**config.mk**
```make
export PLATFORM = ihp-sg13g2
export DESIGN_NAME = pipe_ctrl_flat
export DESIGN_NICKNAME = d
export VERILOG_FILES = /design/src/rtl/pipe_ctrl_if.sv /design/src/rtl/pipe_ctrl.sv /design/src/flat_wrapper.sv
export SDC_FILE = /design/constraint.sdc
export NUM_CORES = 1
export LEC_CHECK = 0
export ABC_CLOCK_PERIOD_IN_PS = 1270
export BUFFER_PORTS_ARGS = -buffer_cell sg13g2_buf_2
export CAP_MARGIN = 5
export CORE_MARGIN = 20
export CORE_UTILIZATION = 48
export CTS_CLUSTER_SIZE = 4
export DETAILED_ROUTE_END_ITERATION = 16
export PLACE_DENSITY = 0.79
export SETUP_SLACK_MARGIN = 0.1
export SYNTH_ARGS = -nofsm -noshare
export SYNTH_HDL_FRONTEND = slang
export SYNTH_SLANG_ARGS = --single-unit
```
**constraint.sdc**
```tcl
create_clock -name clk -period 1.27 [get_ports clk]
set_input_delay 0.127 -clock clk [delete_from_list [all_inputs] [get_ports clk]]
set_output_delay 0.127 -clock clk [all_outputs]
set_load 0.02 [all_outputs]
```
**src/rtl/pipe_ctrl_if.sv**
```systemverilog
// Control-path bundle between the decode/EX datapath and the pipeline sequencer.
// Slave is the sequencer view; master is the datapath/driver view.
interface pipe_ctrl_if #(parameter int CNT_W = 16);
    logic             id_valid;
    logic             id_regwrite;
    logic [1:0]       id_resultsrc;
    logic             id_memwrite;
    logic             id_branch;
    logic             id_jump;
    logic             id_alusrca;
    logic             id_alusrcb;
    logic [2:0]       id_aluctrl;
    logic [4:0]       id_rs1;
    logic [4:0]       id_rs2;
    logic [4:0]       id_rd;
    logic             ex_zero;

    logic             ex_regwrite;
    logic [1:0]       ex_resultsrc;
    logic             ex_memwrite;
    logic             ex_branch;
    logic             ex_jump;
    logic             ex_alusrca;
    logic             ex_alusrcb;
    logic [2:0]       ex_aluctrl;
    logic [4:0]       ex_rs1;
    logic [4:0]       ex_rs2;
    logic [4:0]       ex_rd;
    logic             ex_pcsrc;
    logic             mem_regwrite;
    logic [1:0]       mem_resultsrc;
    logic             mem_memwrite;
    logic [4:0]       mem_rd;
    logic             wb_regwrite;
    logic [1:0]       wb_resultsrc;
    logic [4:0]       wb_rd;
    logic [1:0]       fwd_a;
    logic [1:0]       fwd_b;
    logic             stall_f;
    logic             stall_d;
    logic             flush_d;
    logic             flush_e;
    logic [CNT_W-1:0] stall_cnt;
    logic [CNT_W-1:0] flush_cnt;

    modport slave (
        input  id_valid, id_regwrite, id_resultsrc, id_memwrite, id_branch, id_jump,
               id_alusrca, id_alusrcb, id_aluctrl, id_rs1, id_rs2, id_rd, ex_zero,
        output ex_regwrite, ex_resultsrc, ex_memwrite, ex_branch, ex_jump, ex_alusrca,
               ex_alusrcb, ex_aluctrl, ex_rs1, ex_rs2, ex_rd, ex_pcsrc,
               mem_regwrite, mem_resultsrc, mem_memwrite, mem_rd,
               wb_regwrite, wb_resultsrc, wb_rd, fwd_a, fwd_b,
               stall_f, stall_d, flush_d, flush_e, stall_cnt, flush_cnt
    );

    modport master (
        output id_valid, id_regwrite, id_resultsrc, id_memwrite, id_branch, id_jump,
               id_alusrca, id_alusrcb, id_aluctrl, id_rs1, id_rs2, id_rd, ex_zero,
        input  ex_regwrite, ex_resultsrc, ex_memwrite, ex_branch, ex_jump, ex_alusrca,
               ex_alusrcb, ex_aluctrl, ex_rs1, ex_rs2, ex_rd, ex_pcsrc,
               mem_regwrite, mem_resultsrc, mem_memwrite, mem_rd,
               wb_regwrite, wb_resultsrc, wb_rd, fwd_a, fwd_b,
               stall_f, stall_d, flush_d, flush_e, stall_cnt, flush_cnt
    );
endinterface

```
**src/rtl/pipe_ctrl.sv**
```systemverilog
// 5-stage control sequencer: ID/EX, EX/MEM, MEM/WB control regs, hazards, forwarding, perf counters.
// Latency 1 cycle per stage; no downstream backpressure, load-use stalls F/D and redirects flush D/E.
module pipe_ctrl #(
    parameter int CNT_W = 16
) (
    input  logic        clk,
    input  logic        reset_n,
    pipe_ctrl_if.slave  bus
);
    typedef struct packed {
        logic       regwrite;
        logic [1:0] resultsrc;
        logic       memwrite;
        logic       branch;
        logic       jump;
        logic       alusrca;
        logic       alusrcb;
        logic [2:0] aluctrl;
        logic [4:0] rs1;
        logic [4:0] rs2;
        logic [4:0] rd;
    } ctrl_t;

    typedef struct packed {
        logic       regwrite;
        logic [1:0] resultsrc;
        logic       memwrite;
        logic [4:0] rd;
    } mem_t;

    typedef struct packed {
        logic       regwrite;
        logic [1:0] resultsrc;
        logic [4:0] rd;
    } wb_t;

    ctrl_t            ex_q, ex_d, id_bundle;
    mem_t             mem_q, mem_d;
    wb_t              wb_q, wb_d;
    logic [CNT_W-1:0] stall_cnt_q, stall_cnt_d;
    logic [CNT_W-1:0] flush_cnt_q, flush_cnt_d;
    logic             pcsrc, lwstall, flush_e;

    function automatic logic [1:0] fwd_sel(input logic [4:0] rs, input mem_t m, input wb_t w);
        logic [1:0] sel;
        sel = 2'b00;
        if (m.regwrite && (m.rd != 5'd0) && (m.rd == rs))
            sel = 2'b10;
        else if (w.regwrite && (w.rd != 5'd0) && (w.rd == rs))
            sel = 2'b01;
        return sel;
    endfunction

    always_comb begin
        id_bundle = {bus.id_regwrite, bus.id_resultsrc, bus.id_memwrite, bus.id_branch,
                     bus.id_jump, bus.id_alusrca, bus.id_alusrcb, bus.id_aluctrl,
                     bus.id_rs1, bus.id_rs2, bus.id_rd};

        pcsrc   = ex_q.jump | (ex_q.branch & bus.ex_zero);
        // Deliberately conservative: any source match against a pending load stalls.
        lwstall = bus.id_valid && (ex_q.resultsrc == 2'b01) && (ex_q.rd != 5'd0) &&
                  ((bus.id_rs1 == ex_q.rd) || (bus.id_rs2 == ex_q.rd));
        flush_e = lwstall | pcsrc;

        // Invalid decode slots select the bubble so undriven id_ fields never reach state.
        ex_d  = (flush_e || !bus.id_valid) ? ctrl_t'('0) : id_bundle;
        mem_d = {ex_q.regwrite, ex_q.resultsrc, ex_q.memwrite, ex_q.rd};
        wb_d  = {mem_q.regwrite, mem_q.resultsrc, mem_q.rd};

        stall_cnt_d = stall_cnt_q;
        if (lwstall && !pcsrc && (stall_cnt_q != {CNT_W{1'b1}}))
            stall_cnt_d = stall_cnt_q + 1'b1;
        flush_cnt_d = flush_cnt_q;
        if (pcsrc && (flush_cnt_q != {CNT_W{1'b1}}))
            flush_cnt_d = flush_cnt_q + 1'b1;
    end

    always_ff @(posedge clk or negedge reset_n) begin
        if (!reset_n) begin
            ex_q        <= '0;
            mem_q       <= '0;
            wb_q        <= '0;
            stall_cnt_q <= '0;
            flush_cnt_q <= '0;
        end else begin
            ex_q        <= ex_d;
            mem_q       <= mem_d;
            wb_q        <= wb_d;
            stall_cnt_q <= stall_cnt_d;
            flush_cnt_q <= flush_cnt_d;
        end
    end

    assign bus.ex_regwrite   = ex_q.regwrite;
    assign bus.ex_resultsrc  = ex_q.resultsrc;
    assign bus.ex_memwrite   = ex_q.memwrite;
    assign bus.ex_branch     = ex_q.branch;
    assign bus.ex_jump       = ex_q.jump;
    assign bus.ex_alusrca    = ex_q.alusrca;
    assign bus.ex_alusrcb    = ex_q.alusrcb;
    assign bus.ex_aluctrl    = ex_q.aluctrl;
    assign bus.ex_rs1        = ex_q.rs1;
    assign bus.ex_rs2        = ex_q.rs2;
    assign bus.ex_rd         = ex_q.rd;
    assign bus.ex_pcsrc      = pcsrc;
    assign bus.mem_regwrite  = mem_q.regwrite;
    assign bus.mem_resultsrc = mem_q.resultsrc;
    assign bus.mem_memwrite  = mem_q.memwrite;
    assign bus.mem_rd        = mem_q.rd;
    assign bus.wb_regwrite   = wb_q.regwrite;
    assign bus.wb_resultsrc  = wb_q.resultsrc;
    assign bus.wb_rd         = wb_q.rd;
    assign bus.fwd_a         = fwd_sel(ex_q.rs1, mem_q, wb_q);
    assign bus.fwd_b         = fwd_sel(ex_q.rs2, mem_q, wb_q);
    assign bus.stall_f       = lwstall & ~pcsrc;
    assign bus.stall_d       = lwstall & ~pcsrc;
    assign bus.flush_d       = pcsrc;
    assign bus.flush_e       = flush_e;
    assign bus.stall_cnt     = stall_cnt_q;
    assign bus.flush_cnt     = flush_cnt_q;
endmodule

```
**src/flat_wrapper.sv**
```systemverilog
// flat-port wrapper written by rule: the top's interface ports become plain ports
module pipe_ctrl_flat 
#(
    parameter int CNT_W = 16
)
  (clk, reset_n, bus_id_valid, bus_id_regwrite, bus_id_resultsrc, bus_id_memwrite, bus_id_branch, bus_id_jump, bus_id_alusrca, bus_id_alusrcb, bus_id_aluctrl, bus_id_rs1, bus_id_rs2, bus_id_rd, bus_ex_zero, bus_ex_regwrite, bus_ex_resultsrc, bus_ex_memwrite, bus_ex_branch, bus_ex_jump, bus_ex_alusrca, bus_ex_alusrcb, bus_ex_aluctrl, bus_ex_rs1, bus_ex_rs2, bus_ex_rd, bus_ex_pcsrc, bus_mem_regwrite, bus_mem_resultsrc, bus_mem_memwrite, bus_mem_rd, bus_wb_regwrite, bus_wb_resultsrc, bus_wb_rd, bus_fwd_a, bus_fwd_b, bus_stall_f, bus_stall_d, bus_flush_d, bus_flush_e, bus_stall_cnt, bus_flush_cnt);
  pipe_ctrl_if #(.CNT_W(CNT_W)) bus_i ();
  input  logic clk;
  input  logic reset_n;
  input wire logic [$bits(bus_i.id_valid)-1:0] bus_id_valid;
  input wire logic [$bits(bus_i.id_regwrite)-1:0] bus_id_regwrite;
  input wire logic [$bits(bus_i.id_resultsrc)-1:0] bus_id_resultsrc;
  input wire logic [$bits(bus_i.id_memwrite)-1:0] bus_id_memwrite;
  input wire logic [$bits(bus_i.id_branch)-1:0] bus_id_branch;
  input wire logic [$bits(bus_i.id_jump)-1:0] bus_id_jump;
  input wire logic [$bits(bus_i.id_alusrca)-1:0] bus_id_alusrca;
  input wire logic [$bits(bus_i.id_alusrcb)-1:0] bus_id_alusrcb;
  input wire logic [$bits(bus_i.id_aluctrl)-1:0] bus_id_aluctrl;
  input wire logic [$bits(bus_i.id_rs1)-1:0] bus_id_rs1;
  input wire logic [$bits(bus_i.id_rs2)-1:0] bus_id_rs2;
  input wire logic [$bits(bus_i.id_rd)-1:0] bus_id_rd;
  input wire logic [$bits(bus_i.ex_zero)-1:0] bus_ex_zero;
  output wire logic [$bits(bus_i.ex_regwrite)-1:0] bus_ex_regwrite;
  output wire logic [$bits(bus_i.ex_resultsrc)-1:0] bus_ex_resultsrc;
  output wire logic [$bits(bus_i.ex_memwrite)-1:0] bus_ex_memwrite;
  output wire logic [$bits(bus_i.ex_branch)-1:0] bus_ex_branch;
  output wire logic [$bits(bus_i.ex_jump)-1:0] bus_ex_jump;
  output wire logic [$bits(bus_i.ex_alusrca)-1:0] bus_ex_alusrca;
  output wire logic [$bits(bus_i.ex_alusrcb)-1:0] bus_ex_alusrcb;
  output wire logic [$bits(bus_i.ex_aluctrl)-1:0] bus_ex_aluctrl;
  output wire logic [$bits(bus_i.ex_rs1)-1:0] bus_ex_rs1;
  output wire logic [$bits(bus_i.ex_rs2)-1:0] bus_ex_rs2;
  output wire logic [$bits(bus_i.ex_rd)-1:0] bus_ex_rd;
  output wire logic [$bits(bus_i.ex_pcsrc)-1:0] bus_ex_pcsrc;
  output wire logic [$bits(bus_i.mem_regwrite)-1:0] bus_mem_regwrite;
  output wire logic [$bits(bus_i.mem_resultsrc)-1:0] bus_mem_resultsrc;
  output wire logic [$bits(bus_i.mem_memwrite)-1:0] bus_mem_memwrite;
  output wire logic [$bits(bus_i.mem_rd)-1:0] bus_mem_rd;
  output wire logic [$bits(bus_i.wb_regwrite)-1:0] bus_wb_regwrite;
  output wire logic [$bits(bus_i.wb_resultsrc)-1:0] bus_wb_resultsrc;
  output wire logic [$bits(bus_i.wb_rd)-1:0] bus_wb_rd;
  output wire logic [$bits(bus_i.fwd_a)-1:0] bus_fwd_a;
  output wire logic [$bits(bus_i.fwd_b)-1:0] bus_fwd_b;
  output wire logic [$bits(bus_i.stall_f)-1:0] bus_stall_f;
  output wire logic [$bits(bus_i.stall_d)-1:0] bus_stall_d;
  output wire logic [$bits(bus_i.flush_d)-1:0] bus_flush_d;
  output wire logic [$bits(bus_i.flush_e)-1:0] bus_flush_e;
  output wire logic [$bits(bus_i.stall_cnt)-1:0] bus_stall_cnt;
  output wire logic [$bits(bus_i.flush_cnt)-1:0] bus_flush_cnt;
  assign bus_i.id_valid = bus_id_valid;
  assign bus_i.id_regwrite = bus_id_regwrite;
  assign bus_i.id_resultsrc = bus_id_resultsrc;
  assign bus_i.id_memwrite = bus_id_memwrite;
  assign bus_i.id_branch = bus_id_branch;
  assign bus_i.id_jump = bus_id_jump;
  assign bus_i.id_alusrca = bus_id_alusrca;
  assign bus_i.id_alusrcb = bus_id_alusrcb;
  assign bus_i.id_aluctrl = bus_id_aluctrl;
  assign bus_i.id_rs1 = bus_id_rs1;
  assign bus_i.id_rs2 = bus_id_rs2;
  assign bus_i.id_rd = bus_id_rd;
  assign bus_i.ex_zero = bus_ex_zero;
  assign bus_ex_regwrite = bus_i.ex_regwrite;
  assign bus_ex_resultsrc = bus_i.ex_resultsrc;
  assign bus_ex_memwrite = bus_i.ex_memwrite;
  assign bus_ex_branch = bus_i.ex_branch;
  assign bus_ex_jump = bus_i.ex_jump;
  assign bus_ex_alusrca = bus_i.ex_alusrca;
  assign bus_ex_alusrcb = bus_i.ex_alusrcb;
  assign bus_ex_aluctrl = bus_i.ex_aluctrl;
  assign bus_ex_rs1 = bus_i.ex_rs1;
  assign bus_ex_rs2 = bus_i.ex_rs2;
  assign bus_ex_rd = bus_i.ex_rd;
  assign bus_ex_pcsrc = bus_i.ex_pcsrc;
  assign bus_mem_regwrite = bus_i.mem_regwrite;
  assign bus_mem_resultsrc = bus_i.mem_resultsrc;
  assign bus_mem_memwrite = bus_i.mem_memwrite;
  assign bus_mem_rd = bus_i.mem_rd;
  assign bus_wb_regwrite = bus_i.wb_regwrite;
  assign bus_wb_resultsrc = bus_i.wb_resultsrc;
  assign bus_wb_rd = bus_i.wb_rd;
  assign bus_fwd_a = bus_i.fwd_a;
  assign bus_fwd_b = bus_i.fwd_b;
  assign bus_stall_f = bus_i.stall_f;
  assign bus_stall_d = bus_i.stall_d;
  assign bus_flush_d = bus_i.flush_d;
  assign bus_flush_e = bus_i.flush_e;
  assign bus_stall_cnt = bus_i.stall_cnt;
  assign bus_flush_cnt = bus_i.flush_cnt;
  pipe_ctrl #(.CNT_W(CNT_W)) u_core (.clk(clk), .reset_n(reset_n), .bus(bus_i));
endmodule
```
**ihp-sg13g2_excerpts/config.mk**
```make
# Some lines of ihp-sg13g2/config.mk
# The design's config.mk overrides what is set with ?=.
export DONT_USE_CELLS += \
sg13g2_lgcp_1 \
sg13g2_sighold \
sg13g2_slgcp_1 \
sg13g2_dfrbp_2
export MIN_ROUTING_LAYER    ?= Metal2
export MAX_ROUTING_LAYER    ?= Metal5
```
**ihp-sg13g2_excerpts/tech.lef**
```lef
# Some lines of ihp-sg13g2/lef/sg13g2_tech.lef
LAYER Metal1
  TYPE ROUTING ;
  DIRECTION HORIZONTAL ;
  PITCH 0.42 ;
  WIDTH 0.16 ;
END Metal1
LAYER Metal2
  TYPE ROUTING ;
  DIRECTION VERTICAL ;
  PITCH 0.48 ;
  WIDTH 0.20 ;
END Metal2
LAYER Metal3
  TYPE ROUTING ;
  DIRECTION HORIZONTAL ;
  PITCH 0.42 ;
  WIDTH 0.20 ;
END Metal3
LAYER Metal4
  TYPE ROUTING ;
  DIRECTION VERTICAL ;
  PITCH 0.48 ;
  WIDTH 0.20 ;
END Metal4
LAYER Metal5
  TYPE ROUTING ;
  DIRECTION HORIZONTAL ;
  PITCH 0.42 ;
  WIDTH 0.20 ;
END Metal5
# Some lines of ihp-sg13g2/lef/sg13g2_stdcell.lef
SITE CoreSite
  CLASS CORE ;
  SIZE 0.48 BY 3.78 ;
END CoreSite
```
**ihp-sg13g2_excerpts/setRC.tcl**
```tcl
# Some lines of ihp-sg13g2/setRC.tcl
# kohm/um and pF/um, for estimates until the routed wires are extracted.
set_layer_rc -layer Metal2 -resistance 2.53519E-03 -capacitance 1.69121E-04
set_layer_rc -layer Metal3 -resistance 1.54329E-03 -capacitance 1.82832E-04
set_layer_rc -layer Metal4 -resistance 6.31424E-04 -capacitance 1.66454E-04
set_layer_rc -layer Metal5 -resistance 6.84051E-04 -capacitance 8.57431E-05
set_wire_rc -signal -resistance 2.07259E-03 -capacitance 1.73072E-04
set_wire_rc -clock -resistance 2.48603E-03 -capacitance 1.44812E-04
```
**ihp-sg13g2_excerpts/cells.lib**
```liberty
/* An excerpt, not the whole library; the values are those that the flow read. Cells: for some kinds
   of gate, the type with the most instances after synthesis (run 1). Some cells of the worst setup
   path after synthesis (run 1) are included. Some of that path's arcs have their delay table, in
   full. Where several tables fit an arc's edges, the slowest sets its delay; tables that set no
   delay on this path are left out. The other tables are samples, cut to their first index points.
   Other cells, attributes and tables are omitted. */
/* ihp-sg13g2/lib/sg13g2_stdcell_typ_1p20V_25C.lib */
library (sg13g2_stdcell_typ_1p20V_25C) {
  delay_model : table_lookup;
  capacitive_load_unit (1,pf);
  leakage_power_unit : "1pW";
  time_unit : "1ns";
  voltage_unit : "1V";
  input_threshold_pct_fall : 50;
  input_threshold_pct_rise : 50;
  nom_temperature : 25;
  nom_voltage : 1.2;
  output_threshold_pct_fall : 50;
  output_threshold_pct_rise : 50;
  slew_lower_threshold_pct_fall : 20;
  slew_lower_threshold_pct_rise : 20;
  slew_upper_threshold_pct_fall : 80;
  slew_upper_threshold_pct_rise : 80;
  operating_conditions (sg13g2_stdcell_typ_1p20V_25C) {
    process : 1;
    temperature : 25;
    voltage : 1.2;
  }
  lu_table_template (TIMING_DELAY_7x7ds1) {
    variable_1 : input_net_transition;
    variable_2 : total_output_net_capacitance;
  }
  power_lut_template (passive_POWER_7x1ds1) {
    variable_1 : input_transition_time;
  }
  cell (sg13g2_buf_1) {
    area : 7.2576;
    pin (X) {
      direction : "output";
      function : "A";
      timing () {
        related_pin : "A";
        timing_sense : positive_unate;
        timing_type : combinational;
        cell_rise (TIMING_DELAY_7x7ds1) {
          index_1 ("0.0186, 0.0966, 0.174, 0.3294, 0.6408, 1.263, 2.5074");
          index_2 ("0.001, 0.0234, 0.039, 0.0648, 0.108, 0.18, 0.3");
          values ( \
            "0.0497009, 0.115315, 0.158891, 0.230819, 0.350969, 0.551218, 0.884669", \
            "0.0829743, 0.149228, 0.192875, 0.26469, 0.385024, 0.585176, 0.91895", \
            "0.103788, 0.170779, 0.214343, 0.286279, 0.406452, 0.606907, 0.940268", \
            "0.132908, 0.202704, 0.246186, 0.317797, 0.437829, 0.63809, 0.971759", \
            "0.172056, 0.249008, 0.292117, 0.363637, 0.483223, 0.683356, 1.01661", \
            "0.224761, 0.315172, 0.358203, 0.429152, 0.5489, 0.747993, 1.08054", \
            "0.295565, 0.406667, 0.45348, 0.525325, 0.64542, 0.845755, 1.1786" \
          );
        }
      }
    }
    pin (A) {
      direction : "input";
      capacitance : 0.00226339;
    }
  }
  cell (sg13g2_dfrbpq_1) {
    area : 48.9888;
    cell_leakage_power : 510.516;
    pin (Q) {
      direction : "output";
      function : "IQ";
    }
    pin (CLK) {
      direction : "input";
      capacitance : 0.00276968;
      internal_power () {
        rise_power (passive_POWER_7x1ds1) {
          index_1 ("0.0186, 0.0966, 0.174");
          values ( \
            "0.0110468, 0.0106605, 0.0106869" \
          );
        }
      }
    }
    pin (D) {
      direction : "input";
      capacitance : 0.00141962;
    }
    pin (RESET_B) {
      direction : "input";
      capacitance : 0.00508666;
    }
    ff (IQ,IQN) {
      clear : "RESET_B'";
      clocked_on : "CLK";
      next_state : "D";
    }
  }
  cell (sg13g2_inv_1) {
    area : 5.4432;
    cell_leakage_power : 63.0032;
    pin (Y) {
      direction : "output";
      function : "!(A)";
    }
    pin (A) {
      direction : "input";
      capacitance : 0.00286745;
    }
  }
  cell (sg13g2_nand2_1) {
    area : 7.2576;
    cell_leakage_power : 81.2456;
    pin (Y) {
      direction : "output";
      function : "!(A*B)";
    }
    pin (A) {
      direction : "input";
      capacitance : 0.00288593;
    }
    pin (B) {
      direction : "input";
      capacitance : 0.00297812;
    }
  }
  cell (sg13g2_nor2_1) {
    area : 7.2576;
    cell_leakage_power : 82.9235;
    pin (Y) {
      direction : "output";
      function : "!(A+B)";
    }
    pin (A) {
      direction : "input";
      capacitance : 0.00304068;
    }
    pin (B) {
      direction : "input";
      capacitance : 0.00291906;
    }
  }
  cell (sg13g2_nor3_1) {
    area : 9.072;
    pin (Y) {
      direction : "output";
      function : "!(A+B+C)";
      timing () {
        related_pin : "A";
        timing_sense : negative_unate;
        timing_type : combinational;
        cell_rise (TIMING_DELAY_7x7ds1) {
          index_1 ("0.0186, 0.0966, 0.174, 0.3294, 0.6408, 1.263, 2.5074");
          index_2 ("0.001, 0.0234, 0.039, 0.0648, 0.108, 0.18, 0.3");
          values ( \
            "0.0767666, 0.275602, 0.412142, 0.637529, 1.01487, 1.64369, 2.69153", \
            "0.10234, 0.302984, 0.439952, 0.666129, 1.04405, 1.67329, 2.72087", \
            "0.117871, 0.324683, 0.461865, 0.68812, 1.06613, 1.6956, 2.74491", \
            "0.138629, 0.36402, 0.503558, 0.730314, 1.10864, 1.73853, 2.78774", \
            "0.162883, 0.429912, 0.579687, 0.813857, 1.19485, 1.82446, 2.87327", \
            "0.189889, 0.530382, 0.701577, 0.958264, 1.3575, 1.99605, 3.04455", \
            "0.23146, 0.67351, 0.885641, 1.18532, 1.63072, 2.31122, 3.38852" \
          );
        }
      }
    }
    pin (A) {
      direction : "input";
      capacitance : 0.00301098;
    }
    pin (B) {
      direction : "input";
      capacitance : 0.00302226;
    }
    pin (C) {
      direction : "input";
      capacitance : 0.00289876;
    }
  }
  cell (sg13g2_xor2_1) {
    area : 14.5152;
    cell_leakage_power : 184.817;
    pin (X) {
      direction : "output";
      function : "(A^B)";
      timing () {
        related_pin : "A";
        timing_sense : positive_unate;
        timing_type : combinational;
        when : "!B";
        cell_fall (TIMING_DELAY_7x7ds1) {
          index_1 ("0.0186, 0.0966, 0.174, 0.3294, 0.6408, 1.263, 2.5074");
          index_2 ("0.001, 0.0234, 0.039, 0.0648, 0.108, 0.18, 0.3");
          values ( \
            "0.0876569, 0.14919, 0.184604, 0.242274, 0.338195, 0.498148, 0.764441", \
            "0.116582, 0.179129, 0.214719, 0.272396, 0.368409, 0.528318, 0.794548", \
            "0.136023, 0.200303, 0.236138, 0.293985, 0.390034, 0.549977, 0.81617", \
            "0.163493, 0.231387, 0.267732, 0.325972, 0.422253, 0.582286, 0.848592", \
            "0.200369, 0.275194, 0.312101, 0.370525, 0.467085, 0.627113, 0.893646", \
            "0.24492, 0.331652, 0.371307, 0.431074, 0.527331, 0.686868, 0.953072", \
            "0.297372, 0.403567, 0.447461, 0.510673, 0.610219, 0.771022, 1.03849" \
          );
        }
      }
    }
    pin (A) {
      direction : "input";
      capacitance : 0.00574527;
    }
    pin (B) {
      direction : "input";
      capacitance : 0.00513561;
    }
  }
}
```
Yosys cells after proc, flatten, opt, wreduce, memory -nomap -nowiden

Cells that the tools add are included.

Output and inout port bits: 84
Flip-flop bits (word level): 75
Input port bits: 30

Bitwise operators: 5
Reductions and logical operators: 19
$add $sub $neg: 2
Muxes and demuxes: 5
Eq/ne operators: 9

Operators by type and width:

| kind                    | count |
|---|---|
| $add A16 B1 Y16 const B | 2 |
| $ne A16 B16 Y1 const B  | 2 |
| $eq A5 B5 Y1            | 6 |
| $mux W26                | 1 |
| $reduce_bool A5 Y1      | 3 |
| $logic_and A1 B1 Y1     | 12 |
| $mux W2                 | 2 |
| $and A1 B1 Y1           | 2 |
| $eq A2 B1 Y1 const B    | 1 |
| $logic_not A1 Y1        | 2 |
| $logic_or A1 B1 Y1      | 2 |
| $mux W1                 | 2 |
| $or A1 B1 Y1            | 2 |
| $not A1 Y1              | 1 |

Logic depth before layout (Yosys ltp)

Gate-level depths: netlist (run 1).

Depth after elaboration: 7
Mapped depth: 8

Least setup slack after synthesis (run 1)

OpenSTA, ideal clock, no wires.

Path kind: register -> output
Start point: reg u_core.ex_q (netlist bit u_core.bus.ex_rd[3])
End point: out bus_stall_f
Required time: 1,143 ps
Setup slack: 58 ps
Arrival: 1,085 ps
Cell stages (with the launch flop): 8
Buffers on the path: 3
Cells stage by stage: dfrbpq_1 xor2_1 nor3_1 a22oi_1 buf_4 buf_8 nor2_1 buf_1

Cells in the longest elaborated chain, start to end: 4

Ends and longest elaborated chain:

| element                                                   | line                             | text |
|---|---|---|
| from (decl)                                               | pipe_ctrl.sv:37                  | `ctrl_t ex_q, ex_d, id_bundle;` |
| from (signal assigned)                                    | pipe_ctrl.sv:80                  | `ex_q <= '0;` |
| from (signal assigned)                                    | pipe_ctrl.sv:86                  | `ex_q <= ex_d;` |
| $eq A5 B5 Y1 or $reduce_bool A5 Y1 (tied branches)        | pipe_ctrl.sv:62, pipe_ctrl.sv:61 |  |
| $logic_or A1 B1 Y1 or $logic_and A1 B1 Y1 (tied branches) | pipe_ctrl.sv:62, pipe_ctrl.sv:61 |  |
| $logic_and A1 B1 Y1 (*)                                   | pipe_ctrl.sv:61                  | `lwstall = bus.id_valid && (ex_q.resultsrc == 2'b01) && (ex_q.rd != 5'd0) &&` |
| $and A1 B1 Y1 (*)                                         | -                                |  |
| to (decl)                                                 | flat_wrapper.sv:44               | `output wire logic [$bits(bus_i.stall_f)-1:0] bus_stall_f;` |

Every way passes the cells marked *; elsewhere a longest branch is shown, timed or not.

Worst setup path after layout (run 1)

Start point: reg u_core.ex_q (netlist bit u_core.bus.ex_rd[1])
End point: out bus_stall_d

Cells in the longest elaborated chain, start to end: 4

Ends and longest elaborated chain:

| element                                                   | line                             | text |
|---|---|---|
| $eq A5 B5 Y1 or $reduce_bool A5 Y1 (tied branches)        | pipe_ctrl.sv:62, pipe_ctrl.sv:61 |  |
| $logic_or A1 B1 Y1 or $logic_and A1 B1 Y1 (tied branches) | pipe_ctrl.sv:62, pipe_ctrl.sv:61 |  |
| $logic_and A1 B1 Y1 (*)                                   | pipe_ctrl.sv:61                  |  |
| $and A1 B1 Y1 (*)                                         | pipe_ctrl.sv:116                 | `assign bus.stall_d = lwstall & ~pcsrc;` |
| to (decl)                                                 | flat_wrapper.sv:45               | `output wire logic [$bits(bus_i.stall_d)-1:0] bus_stall_d;` |

Marked as above.

The excerpt's cells in the synthesized netlist (run 1)

Cells by type:

| cell type                     | count | area (um^2) |
|---|---|---|
| dfrbpq_1                      | 75    | 3,674.2 |
| nand2_1                       | 40    | 290.3 |
| xor2_1                        | 39    | 566.1 |
| nor2_1                        | 34    | 246.8 |
| nor3_1                        | 6     | 54.4 |
| inv_1                         | 6     | 32.7 |
| buf_1                         | 4     | 29.0 |
| types not in the excerpt (25) | 97    | 1,202.9 |
| all cells                     | 301   | 6,096.3 |

Worst setup path after synthesis (run 1), arc by arc

OpenSTA, ideal clock, no wires.

Path kind: register -> output
Clock arrival at the launching flip-flop: 0.0000 ns

Arcs:

| cell type | arc      | transitions  | slew at the input (ns) | load capacitance (pF) | cell delay (ns) | arrival at the output (ns) |
|---|---|---|---|---|---|---|
| dfrbpq_1  | CLK -> Q | rise -> fall | 0.0000                 | 0.0356                | 0.2272          | 0.2272 |
| xor2_1    | A -> X   | fall -> fall | 0.1150                 | 0.0030                | 0.1270          | 0.3541 |
| nor3_1    | A -> Y   | fall -> rise | 0.0544                 | 0.0031                | 0.1070          | 0.4612 |
| a22oi_1   | A1 -> Y  | rise -> fall | 0.0834                 | 0.0036                | 0.0825          | 0.5437 |
| buf_4     | A -> X   | fall -> fall | 0.0578                 | 0.0299                | 0.1014          | 0.6451 |
| buf_8     | A -> X   | fall -> fall | 0.0385                 | 0.0331                | 0.0838          | 0.7290 |
| nor2_1    | A -> Y   | fall -> rise | 0.0285                 | 0.0250                | 0.1861          | 0.9151 |
| buf_1     | A -> X   | rise -> rise | 0.2206                 | 0.0200                | 0.1700          | 1.0851 |

Arrival: 1.0851 ns
Required time: 1.1430 ns
Setup slack: 0.0579 ns

==> results.md, run 1 <==
- Pins Over Slew Limit: 0
- Post-synth top area share: between 60 and 70%
- Clock Skew: around 3.6 ps
- DRT Pass-1 Iters: 4
- Simple-gate share of the synthesized area: approximately a fifth
- Chip width: 152.7 um
- YS warnings: 1
- Sink Count: 75
- Data required, critical path: about 1100 ps
- Status: finished with violations
- Metal3 wire len: a little under 6 mm
- Crit path arrival time: roughly 1300 ps
- Final core utilization: 73.62%
- Routed via count: 3,031
- Post-Syn Nets: 331
- Vias in the first global route: 3,004
- Worst setup margin: -142.2 ps
- Multi-input gate area: 2478 um2
- Crit path capture type: output port
- Worst min-delay path class: in -> async
- Clk pwr share: 26.8%
- DRT iter0 DRCs: between 150 and 200
- Netlist Area Pre-Place: 6096 um2
- Total CTS buffers: 17
- Metal4 Wirelength: 618 um
- Largest family of logic cells by synthesized area: simple AND/OR/NAND/NOR gates
- Failing checks: fanout limit, setup timing
- Worst vdd ir: 13.80 mV
- Slew Limit Headroom: 89.79%
- Worst Setup SP: u_core.bus.ex_rd[1]
- Tap Count: 0
- DRC violations left: 0
- Global Route Usage Sum: 8.610%
- Std-Cell Rows: 29
- Die area: 23,320 um2
- Routed length on Metal2: 8.769 mm
- Die H: 152.7 um
- Post-synth top flop: dfrbpq_1
- Largest net degree at the start of global routing: 17
- Root buf cell: buf_4
- Sequential area share after synthesis: between 60% and 70%
- Most frequent cells in the layout: buf_2, dfrbpq_1, buf_1
- FMAX: 0.7081 GHz
- Worst-Margin Slew: 256.0 ps
- Unique masters post-synth: 32
- Most common cell after layout, fill and taps aside: buf_2
- Compound-cell area share of the yosys netlist: under 10%
- Antenna violations before repair: 0
- Setup Viol. Count Final: 34
- Congestion Overflow GR: 0
- Leakage power: 284.4 nW
- Top Ports: 114
- Top post-synthesis cells by area: dfrbpq_1, xor2_1, nand2_1
- Fill count: 512
- DP Worst Slack: -68.50 ps
- Cell taking the most area after synthesis: dfrbpq_1
- Crit Path Max Fanout: 4
- Combinational power share: between 10% and 20%
- Power Dens Cells: about 650 nW/um2
- Internal power: approximately 4.8 mW
- Vias per cell: 5.741
- Core area: 12,310 um2
- # diodes: 0
- NumNets Final: 555
- Post-DP HPWL: between 10 and 15 mm
- Sw frac: about a fifth
- Worst-path clk slew: ~30 ps
- RSZ-0062 raised after global routing: true
- Syn Inst Count: ~300
- Starting Density: 49.51%
- Routed len/inst: around 29 um
- FF+latch area: 3707 um2
- Period utilisation layout: 111.2%
- # Max-Cap Violations: 0
- Kind of critical path: reg -> out
- XOR/XNOR share of the synthesized area: 12.86%
- GPL Wtd Cong: 0.5535
- Share of layout cells above drive strength 1: 41.67%
- Final Hold Vio Count: 0
- NetSw: 1.149 mW
- Flops & latches, synth: 75
- Flop pwr share: 59.5%
- Max-fanout violation count: 1
- Post-synthesis mux area share: 0.8929%
- Post-Route WL: 15.16 mm
- I/O Buffers: 113
- Post-synthesis to final-layout area growth: 48.69%
- Tmin final: ~1400 ps
- Critical Path Start Type: flip-flop
- First-pass GRT wire length: about 22 mm
- Post-DRT Antenna Nets: 0
- Mapped Avg Cell Area: 20.25 um2
- FF-to-FF Start: u_core.bus.ex_rd[1]
- H-tree depth: 4
- CTS tree: built
- Clk Latency, worst-skew pair: 330 ps
- Max Buffers Root-to-Sink: 2
- DR top layer: Metal4
-- cell type report --
cell class,instances,share of cell area (%)
Clock inverter,5,0.3002
Clock buffer,17,4.323
Timing Repair Buffer,217,26.70
Multi-Input combinational cell,207,27.34
Inverter,7,0.4404
Sequential cell,75,40.89
-- cells in the mapped netlist, drive strengths merged (4+ instances only) --
cell type  count
xor2          39
inv            7
nor4          18
nand2         41
xnor2         15
or4            4
nand3         12
a21oi          6
nor2          35
and2           4
nand4          7
nor3           8
dfrbpq        75
buf           12
-- metrics by stage --
| stage | hold slack (ps) | power, mW | cell area (um2) | instances | setup TNS (ps) |
|---|---|---|---|---|---|
| after floorplan | 209.0 | 3.857 | 6100 | 301 | 0 |
| after global placement | 200.4 | 4.141 | 7305 | 443 | 0 |
| after detailed placement | 204.3 | 4.164 | 7305 | 443 | -429.3 |
| after CTS | 19.09 | 5.895 | 8676 | 506 | -772.4 |
| after global routing | 10.00 | 6.127 | 9065 | 528 | -5674 |
| final | 29.75 | 5.933 | 9065 | 528 | -2947 |
-- power groups by stage --
stage	clock network [mW]	logic (mW)	registers (mW)
2_1_floorplan	0	0.216	3.64
3_3_place_gp	0	0.601	3.54
3_5_place_dp	0	0.616	3.55
4_1_cts	1.62	0.752	3.52
5_1_grt	1.71	0.872	3.54
6_report	1.59	0.812	3.53
-- registers in the layout, indices dropped and copies added (netlist names) --
register / cells
u_core.bus.ex_rd: 5
u_core.bus.mem_regwrite: 1
u_core.bus.ex_regwrite: 1
u_core.bus.ex_alusrcb: 1
u_core.bus.wb_regwrite: 1
u_core.bus.ex_alusrca: 1
u_core.bus.stall_cnt: 16
u_core.bus.flush_cnt: 16
u_core.bus.ex_rs1: 5
u_core.bus.ex_memwrite: 1
u_core.bus.ex_jump: 1
u_core.bus.wb_rd: 5
u_core.bus.ex_branch: 1
u_core.bus.mem_memwrite: 1
u_core.bus.mem_resultsrc: 2
u_core.bus.wb_resultsrc: 2
u_core.bus.ex_rs2: 5
u_core.bus.mem_rd: 5
u_core.bus.ex_resultsrc: 2
u_core.bus.ex_aluctrl: 3
-- final timing paths --
path,endpoint,slack (ps),cells after the start
worst max-delay path,bus_stall_d,-140,7
worst min-delay path,u_core.bus.ex_rd[2],30,1
worst max register to register,u_core.bus.ex_rd[3],-100,11
worst min register to register,u_core.bus.mem_resultsrc[1],210,0
max in group asynchronous,u_core.bus.stall_cnt[15],840,3
min in group clk,u_core.bus.ex_aluctrl[2],80,4
-- worst max-delay path, stage by stage (launching register included) --
cell	delay (ps)
dfrbpq_2	210
xor2_1	160
nor2_2	70
a22oi_1	110
buf_4	130
buf_1	110
nor2_2	60
buf_2	100
-- metal layers --
metal | global-route usage, % | vias to the layer above
Metal3 | 11.46 | 90
Metal1 | - | 1527
Metal5 | 0 | -
Metal4 | 0.4110 | 0
Metal2 | 24.25 | 1414
-- cell families (layout without fill, tap and decap cells) --
| group | Yosys count | in the layout |
|---|---|---|
| multiplexers | 3 | 3 |
| flip-flops | 75 | 75 |
| AO/OA/AOI/OAI | 12 | 12 |
| buffers and inverters | 19 | 246 |
| XOR/XNOR | 54 | 54 |
| AND/OR/NAND/NOR | 138 | 138 |
-- timing repair --
item	in CTS	in global routing
pin swaps	30	30
hold buffers	26	0
hold endpoints to repair	26	0
resized for setup	61	32
setup buffers	15	22
endpoints found under the setup margin	47	58
(Power assumes the default switching activity.)
==> run 2, diff against run 1 <==
--- a/config.mk
+++ b/config.mk
@@ -13,6 +13,7 @@
 export CTS_CLUSTER_SIZE = 4
 export DETAILED_ROUTE_END_ITERATION = 16
 export PLACE_DENSITY = 0.79
+export RECOVER_POWER = 100
 export SETUP_SLACK_MARGIN = 0.1
 export SYNTH_ARGS = -nofsm -noshare
 export SYNTH_HDL_FRONTEND = slang
==> results.md, run 2 (synthesis gave the netlist of run 1 again) <==
- Status: finished with violations
- Failing checks: fanout limit, setup timing
- Most frequent cell on the critical path: nor2_2
- Crit path arrival time: 1290 ps (about the same)
- DRC violations left: 0 (unchanged)
- FF-to-FF Start: u_core.bus.ex_rd[1]
- DR top layer: Metal4
- Reg2reg end: u_core.bus.ex_rd[3]
- Overall power: 5.927 mW (about the same)
- Post-DP HPWL: 10.18 mm (unchanged)
- Crit Path Max Fanout: 4 (unchanged)
- Setup tns final: -2951 ps (-4.390 ps)
- Vias in the first global route: 3,004 (unchanged)
- Critical Path Start Type: flip-flop
- Share of layout cells above drive strength 1: 40.91% (-0.76 points)
- Worst path slowest cell: dfrbpq_2
- Pins Over Slew Limit: 0 (unchanged)
- Slew Limit Headroom: 89.79% (unchanged)
- Worst vdd ir: 13.80 mV (about the same)
- Critical path's largest stage delay: 210 ps (about the same)
- Clock Skew: 3.033 ps (-0.5331 ps)
- Final Hold Vio Count: 0 (unchanged)
- Power Dens Cells: 655.5 nW/um2 (+0.15%)
- Internal power: 4.780 mW (about the same)
- Routed length on Metal2: 8.798 mm (+0.33%)
- Flop pwr share: 59.5% (about the same)
- Reg2reg setup slack: -100 ps (about the same)
- Leakage power: 284.3 nW (about the same)
- Data required, critical path: 1140 ps (about the same)
- Sw frac: 19.36% (about the same)
- Fill count: 516 (+0.78%)
- Crit path capture type: output port
- Worst-Margin Slew: 256.0 ps (unchanged)
- Post-synthesis to final-layout area growth: 48.33%
- Vias per cell: 5.739 (about the same)
- Placed Cells incl. Taps: 443 (unchanged)
- NumNets Final: 555 (unchanged)
- Routed len/inst: 28.70 um (about the same)
- Core area: 12,310 um2 (unchanged)
- Worst min-delay path class: in -> reg
- Global Route Usage Sum: 8.610% (unchanged)
- Worst hold start: bus_id_valid
- Clk pwr share: 26.8% (about the same)
- Die area: 23,320 um2 (unchanged)
- CTS tree: built
- Clk Latency, worst-skew pair: 330 ps (about the same)
- Kind of critical path: reg -> out
- Worst-path clk slew: 30 ps (about the same)
- Root buf cell: buf_4
- DRT Pass-1 Iters: 4 (unchanged)
- # Max-Cap Violations: 0 (unchanged)
- CP bufs+invs: 3 (unchanged)
- Tmin final: 1413 ps (+0.7520 ps)
- Sink Count: 75 (unchanged)
- Total CTS buffers: 17 (unchanged)
- Reg2Reg Depth: 11 (unchanged)
- Worst Setup SP: u_core.bus.ex_rd[1]
- Congestion Overflow GR: 0 (unchanged)
- Combinational power share: 13.6% (about the same)
- DP Worst Slack: -68.50 ps (unchanged)
- CP endpoint: bus_stall_d
- Max Buffers Root-to-Sink: 2 (unchanged)
- # diodes: 0 (unchanged)
- Post-DRT Antenna Nets: 0 (unchanged)
- Worst-path cell chain: xor2_1 -> nor2_2 -> a22oi_1 -> buf_4 -> buf_1 -> nor2_2 -> buf_2
- Top Ports: 114 (unchanged)
- Most frequent cells in the layout: buf_2, dfrbpq_1, buf_1
- Setup Viol. Count Final: 34 (unchanged)
- Metal4 Wirelength: 588 um (-4.9%)
- CP Depth: 7 (unchanged)
- Tap Count: 0 (unchanged)
- GPL Wtd Cong: 0.5535 (unchanged)
- First-pass GRT wire length: 21.97 mm (unchanged)
- Std-Cell Rows: 29 (unchanged)
- CP top delay family: buffers and inverters
- Largest net degree at the start of global routing: 17 (unchanged)
- I/O Buffers: 113 (unchanged)
- Worst setup margin: -142.9 ps (-0.7520 ps)
- Routed via count: 3,030 (-0.033%)
- Antenna violations before repair: 0 (unchanged)
- FMAX: 0.7078 GHz (about the same)
- Metal3 wire len: 5.767 mm (-0.12%)
- H-tree depth: 4 (unchanged)
- Max-fanout violation count: 1 (unchanged)
- Final hold slack: 72.89 ps (+43.14 ps)
- Starting Density: 49.51% (unchanged)
- Die H: 152.7 um (unchanged)
- RSZ-0062 raised after global routing: true
- DRT iter0 DRCs: 156 (-4.3%)
- Chip width: 152.7 um (unchanged)
- Post-Route WL: 15.16 mm (about the same)
- Most common cell after layout, fill and taps aside: buf_2
- Period utilisation layout: 111.3% (about the same)
- NetSw: 1.148 mW (-0.15%)
- Non-Filler Instances: 528 (unchanged)
[run 2: cell count changes in the layout (fill, tap and decap cells not counted)]
cell   delta
buf_1     +4
buf_2     -3
buf_8     -1
[run 2: cell type report]
| cell class | instances | area, um2 | area share, % |
|---|---|---|---|
| Clock buffer | 17 | 391.9 | 4.334 |
| Clock inverter | 5 | 27.22 | 0.3010 |
| Inverter | 7 | 39.92 | 0.4414 |
| Multi-Input combinational cell | 207 | 2478 | 27.41 |
| Sequential cell | 75 | 3707 | 40.99 |
| Timing Repair Buffer | 217 | 2399 | 26.52 |
[run 2: how the worst min path moves through the flow]
| stage | endpoint | slack, ps | depth (start not counted) |
|---|---|---|---|
| after floorplan | u_core.bus.ex_rs1[0] | 210 | 2 |
| after global placement | u_core.bus.mem_memwrite | 200 | 0 |
| after detailed placement | u_core.bus.mem_memwrite | 200 | 0 |
| after CTS | u_core.bus.ex_regwrite | 20 | 1 |
| after global routing | u_core.bus.ex_rd[2] | 70 | 1 |
| final | u_core.bus.ex_aluctrl[2] | 70 | 4 |
[run 2: stage by stage]
stage	utilization [%]	instance area, um2
floorplan	-	6100
global placement	59.33	7305
detailed placement	59.33	7305
CTS	70.47	8676
global route	73.45	9043
finish	73.45	9043
[run 2: power groups by stage]
stage               Combinational [mW]  Sequential, mW  Clock (mW)
floorplan                        0.216            3.64           0
global placement                 0.601            3.54           0
detailed placement               0.616            3.55           0
CTS                              0.752            3.52        1.62
global route                     0.868            3.54        1.71
finish                           0.808            3.53        1.59
[run 2: per-layer routing]
layer	global-route usage, %	vias up
Metal5	0	-
Metal4	0.4110	0
Metal3	11.46	88
Metal2	24.25	1416
Metal1	-	1526
[run 2: worst register-to-register path: cells and delay by family (launching register included)]
family                    cells  stage delay, ps
and+or+nand+nor               2             130
xor gates and xnor gates      1             160
AOI/OAI and AO/OA             2             200
buffers and inverters         6             550
DFF                           1             210
[run 2: what timing repair did]
action,CTS,global route
resized for setup,61,32
hold endpoints to repair,26,0
setup buffers,15,22
pin swaps,30,30
hold buffers,26,0
setup endpoints to repair,47,58
==> run 3, diff against run 2 <==
--- a/config.mk
+++ b/config.mk
@@ -8,7 +8,6 @@
 export ABC_CLOCK_PERIOD_IN_PS = 1270
 export BUFFER_PORTS_ARGS = -buffer_cell sg13g2_buf_2
 export CAP_MARGIN = 5
-export CORE_MARGIN = 20
 export CORE_UTILIZATION = 48
 export CTS_CLUSTER_SIZE = 4
 export DETAILED_ROUTE_END_ITERATION = 16
==> results.md, run 3 (synthesis gave the netlist of run 1 again) <==
- Slew Limit Headroom: 90.60% (+0.81 points)
- Setup Viol. Count Final: 14 (-59%)
- # Max-Cap Violations: 0 (unchanged)
- Crit path capture type: output port
- DP Worst Slack: -36.92 ps (+31.58 ps)
- Worst-path clk slew: 30 ps (about the same)
- CP bufs+invs: 3 (unchanged)
- Flop pwr share: 58.8% (-0.7 points)
- Post-synthesis to final-layout area growth: 52.71%
- Die H: 147.7 um (-3.3%)
- Largest net degree at the start of global routing: 17 (unchanged)
- DRC violations left: 0 (unchanged)
- RSZ-0062 raised after global routing: true
- Combinational power share: 14.5% (+0.9 points)
- Metal4 Wirelength: 780 um (+33%)
- Overall power: 6.000 mW (+1.2%)
- Leakage power: 275.8 nW (-3.0%)
- Pins Over Slew Limit: 0 (unchanged)
- FMAX: 0.7095 GHz (+0.24%)
- Vias per cell: 5.849 (+1.9%)
- H-tree depth: 4 (unchanged)
- Sink Count: 75 (unchanged)
- Routed length on Metal2: 9.082 mm (+3.2%)
- Critical path's largest stage delay: 200 ps (about the same)
- Top Ports: 114 (unchanged)
- Clock Skew: 3.385 ps (+0.3522 ps)
- CTS tree: built
- Crit Path Max Fanout: 4 (unchanged)
- DRT Pass-1 Iters: 4 (unchanged)
- Setup tns final: -833.9 ps (+2117 ps)
- Std-Cell Rows: 29 (unchanged)
- Root buf cell: buf_4
- Antenna violations before repair: 0 (unchanged)
- Post-Route WL: 15.82 mm (+4.4%)
- Starting Density: 49.51% (unchanged)
- Routed len/inst: 29.51 um (+2.8%)
- Post-DRT Antenna Nets: 0 (unchanged)
- Share of layout cells above drive strength 1: 43.47% (+2.6 points)
- Most frequent cells in the layout: buf_2, buf_1, dfrbpq_1
- Internal power: 4.820 mW (+0.85%)
- Area after DPL: 7285 um2 (-0.27%)
- Crit path arrival time: 1280 ps (about the same)
- GPL Wtd Cong: 0.5608 (+1.3%)
- Tmin final: 1410 ps (-3.422 ps)
- Critical Path Start Type: flip-flop
- Placed Cells incl. Taps: 442 (-0.23%)
- Core area: 12,310 um2 (unchanged)
- Final Cell Area: 9310 um2 (+2.9%)
- Final core utilization: 75.61% (+2.2 points)
- Post-DP HPWL: 10.00 mm (-1.7%)
- I/O Buffers: 113 (unchanged)
- Power Dens Cells: 644.5 nW/um2 (-1.7%)
- Tap Count: 0 (unchanged)
- DRT iter0 DRCs: 254 (+63%)
- Period utilisation layout: 111.0% (-0.27 points)
- # diodes: 0 (unchanged)
- Worst path slowest cell: dfrbpq_2
- Metal3 wire len: 5.957 mm (+3.3%)
- Clk pwr share: 26.7% (about the same)
- Final Hold Vio Count: 0 (unchanged)
- CP top delay family: buffers and inverters
- NumNets Final: 563 (+1.4%)
- Worst vdd ir: 8.326 mV (-40%)
- Worst-path cell chain: xor2_1 -> nor3_2 -> a22oi_1 -> buf_1 -> o21ai_1 -> buf_8 -> buf_16
- Worst setup margin: -139.5 ps (+3.422 ps)
- Die area: 21,810 um2 (-6.4%)
- Worst-Margin Slew: 235.6 ps (-20.36 ps)
- Total CTS buffers: 17 (unchanged)
- Congestion Overflow GR: 0 (unchanged)
- Sw frac: 19.65% (+0.29 points)
- Max Buffers Root-to-Sink: 2 (unchanged)
- NetSw: 1.179 mW (+2.7%)
- Worst min-delay path class: in -> reg
- Global Route Usage Sum: 9.206% (+0.60 points)
- Kind of critical path: reg -> out
- Non-Filler Instances: 536 (+1.5%)
- Most common cell after layout, fill and taps aside: buf_2
- Final hold slack: 142.6 ps (+69.75 ps)
- Clk Latency, worst-skew pair: 330 ps (about the same)
- Status: finished with violations
- Data required, critical path: 1140 ps (about the same)
- Vias in the first global route: 3,050 (+1.5%)
- Failing checks: fanout limit, setup timing
- First-pass GRT wire length: 22.10 mm (+0.59%)
- Max-fanout violation count: 1 (unchanged)
- Routed via count: 3,135 (+3.5%)
- DR top layer: Metal4
- Chip width: 147.7 um (-3.3%)
[run 3: cell count changes in the layout (fill, tap and decap cells not counted), moves of 2 or more]
cell and delta:
buf_2 -2, nor2_2 +13, nor2_1 -13, buf_8 -2, buf_1 +6, buf_16 +5
[run 3: final timing paths]
path | start | endpoint | slack, ps | cells past startpoint
setup / recovery | u_core.bus.ex_rd[4] | bus_flush_e | -140 | 7
hold / removal | bus_id_valid | u_core.bus.ex_alusrcb | 140 | 4
setup reg to reg | u_core.bus.ex_rd[4] | u_core.bus.stall_cnt[5] | -50 | 9
hold reg to reg | u_core.bus.ex_resultsrc[1] | u_core.bus.mem_resultsrc[1] | 220 | 0
max in group asynchronous | reset_n | u_core.bus.mem_rd[2] | 660 | 3
min in group asynchronous | reset_n | u_core.bus.stall_cnt[13] | 150 | 1
[run 3: worst min-delay path, delay by kind of cell]
family | cells | cell delay, ps
buffers and inverters | 2 | 210
and+or+nand+nor | 2 | 100
[run 3: power by group through the flow]
stage | Clock, mW | Sequential (mW) | Combinational [mW]
2_1_floorplan | 0 | 3.64 | 0.216
3_3_place_gp | 0 | 3.54 | 0.604
3_5_place_dp | 0 | 3.55 | 0.619
4_1_cts | 1.62 | 3.52 | 0.735
5_1_grt | 1.72 | 3.54 | 0.932
6_report | 1.60 | 3.53 | 0.871
[run 3: area by class of cell]
type | instances | area, um2
inverters | 7 | 39.92
repair buffers | 225 | 2618
flip-flops and latches | 75 | 3709
multi-input cells | 207 | 2524
fillers | 488 | 3003
clock inverters | 5 | 27.22
clock buffers | 17 | 391.9
[run 3: what timing repair did]
action | CTS | global route
setup endpoints to repair | 34 | 54
hold buffers | 26 | 0
endpoints found under the hold margin | 26 | 0
gates resized for setup | 46 | 73
pin swaps | 19 | 45
setup buffers | 16 | 30
[run 3: layer usage]
| layer | GRT usage, % | up-vias |
|---|---|---|
| Metal1 | - | 1553 |
| Metal2 | 25.29 | 1456 |
| Metal3 | 12.35 | 126 |
| Metal4 | 0.8668 | 0 |
| Metal5 | 0 | - |
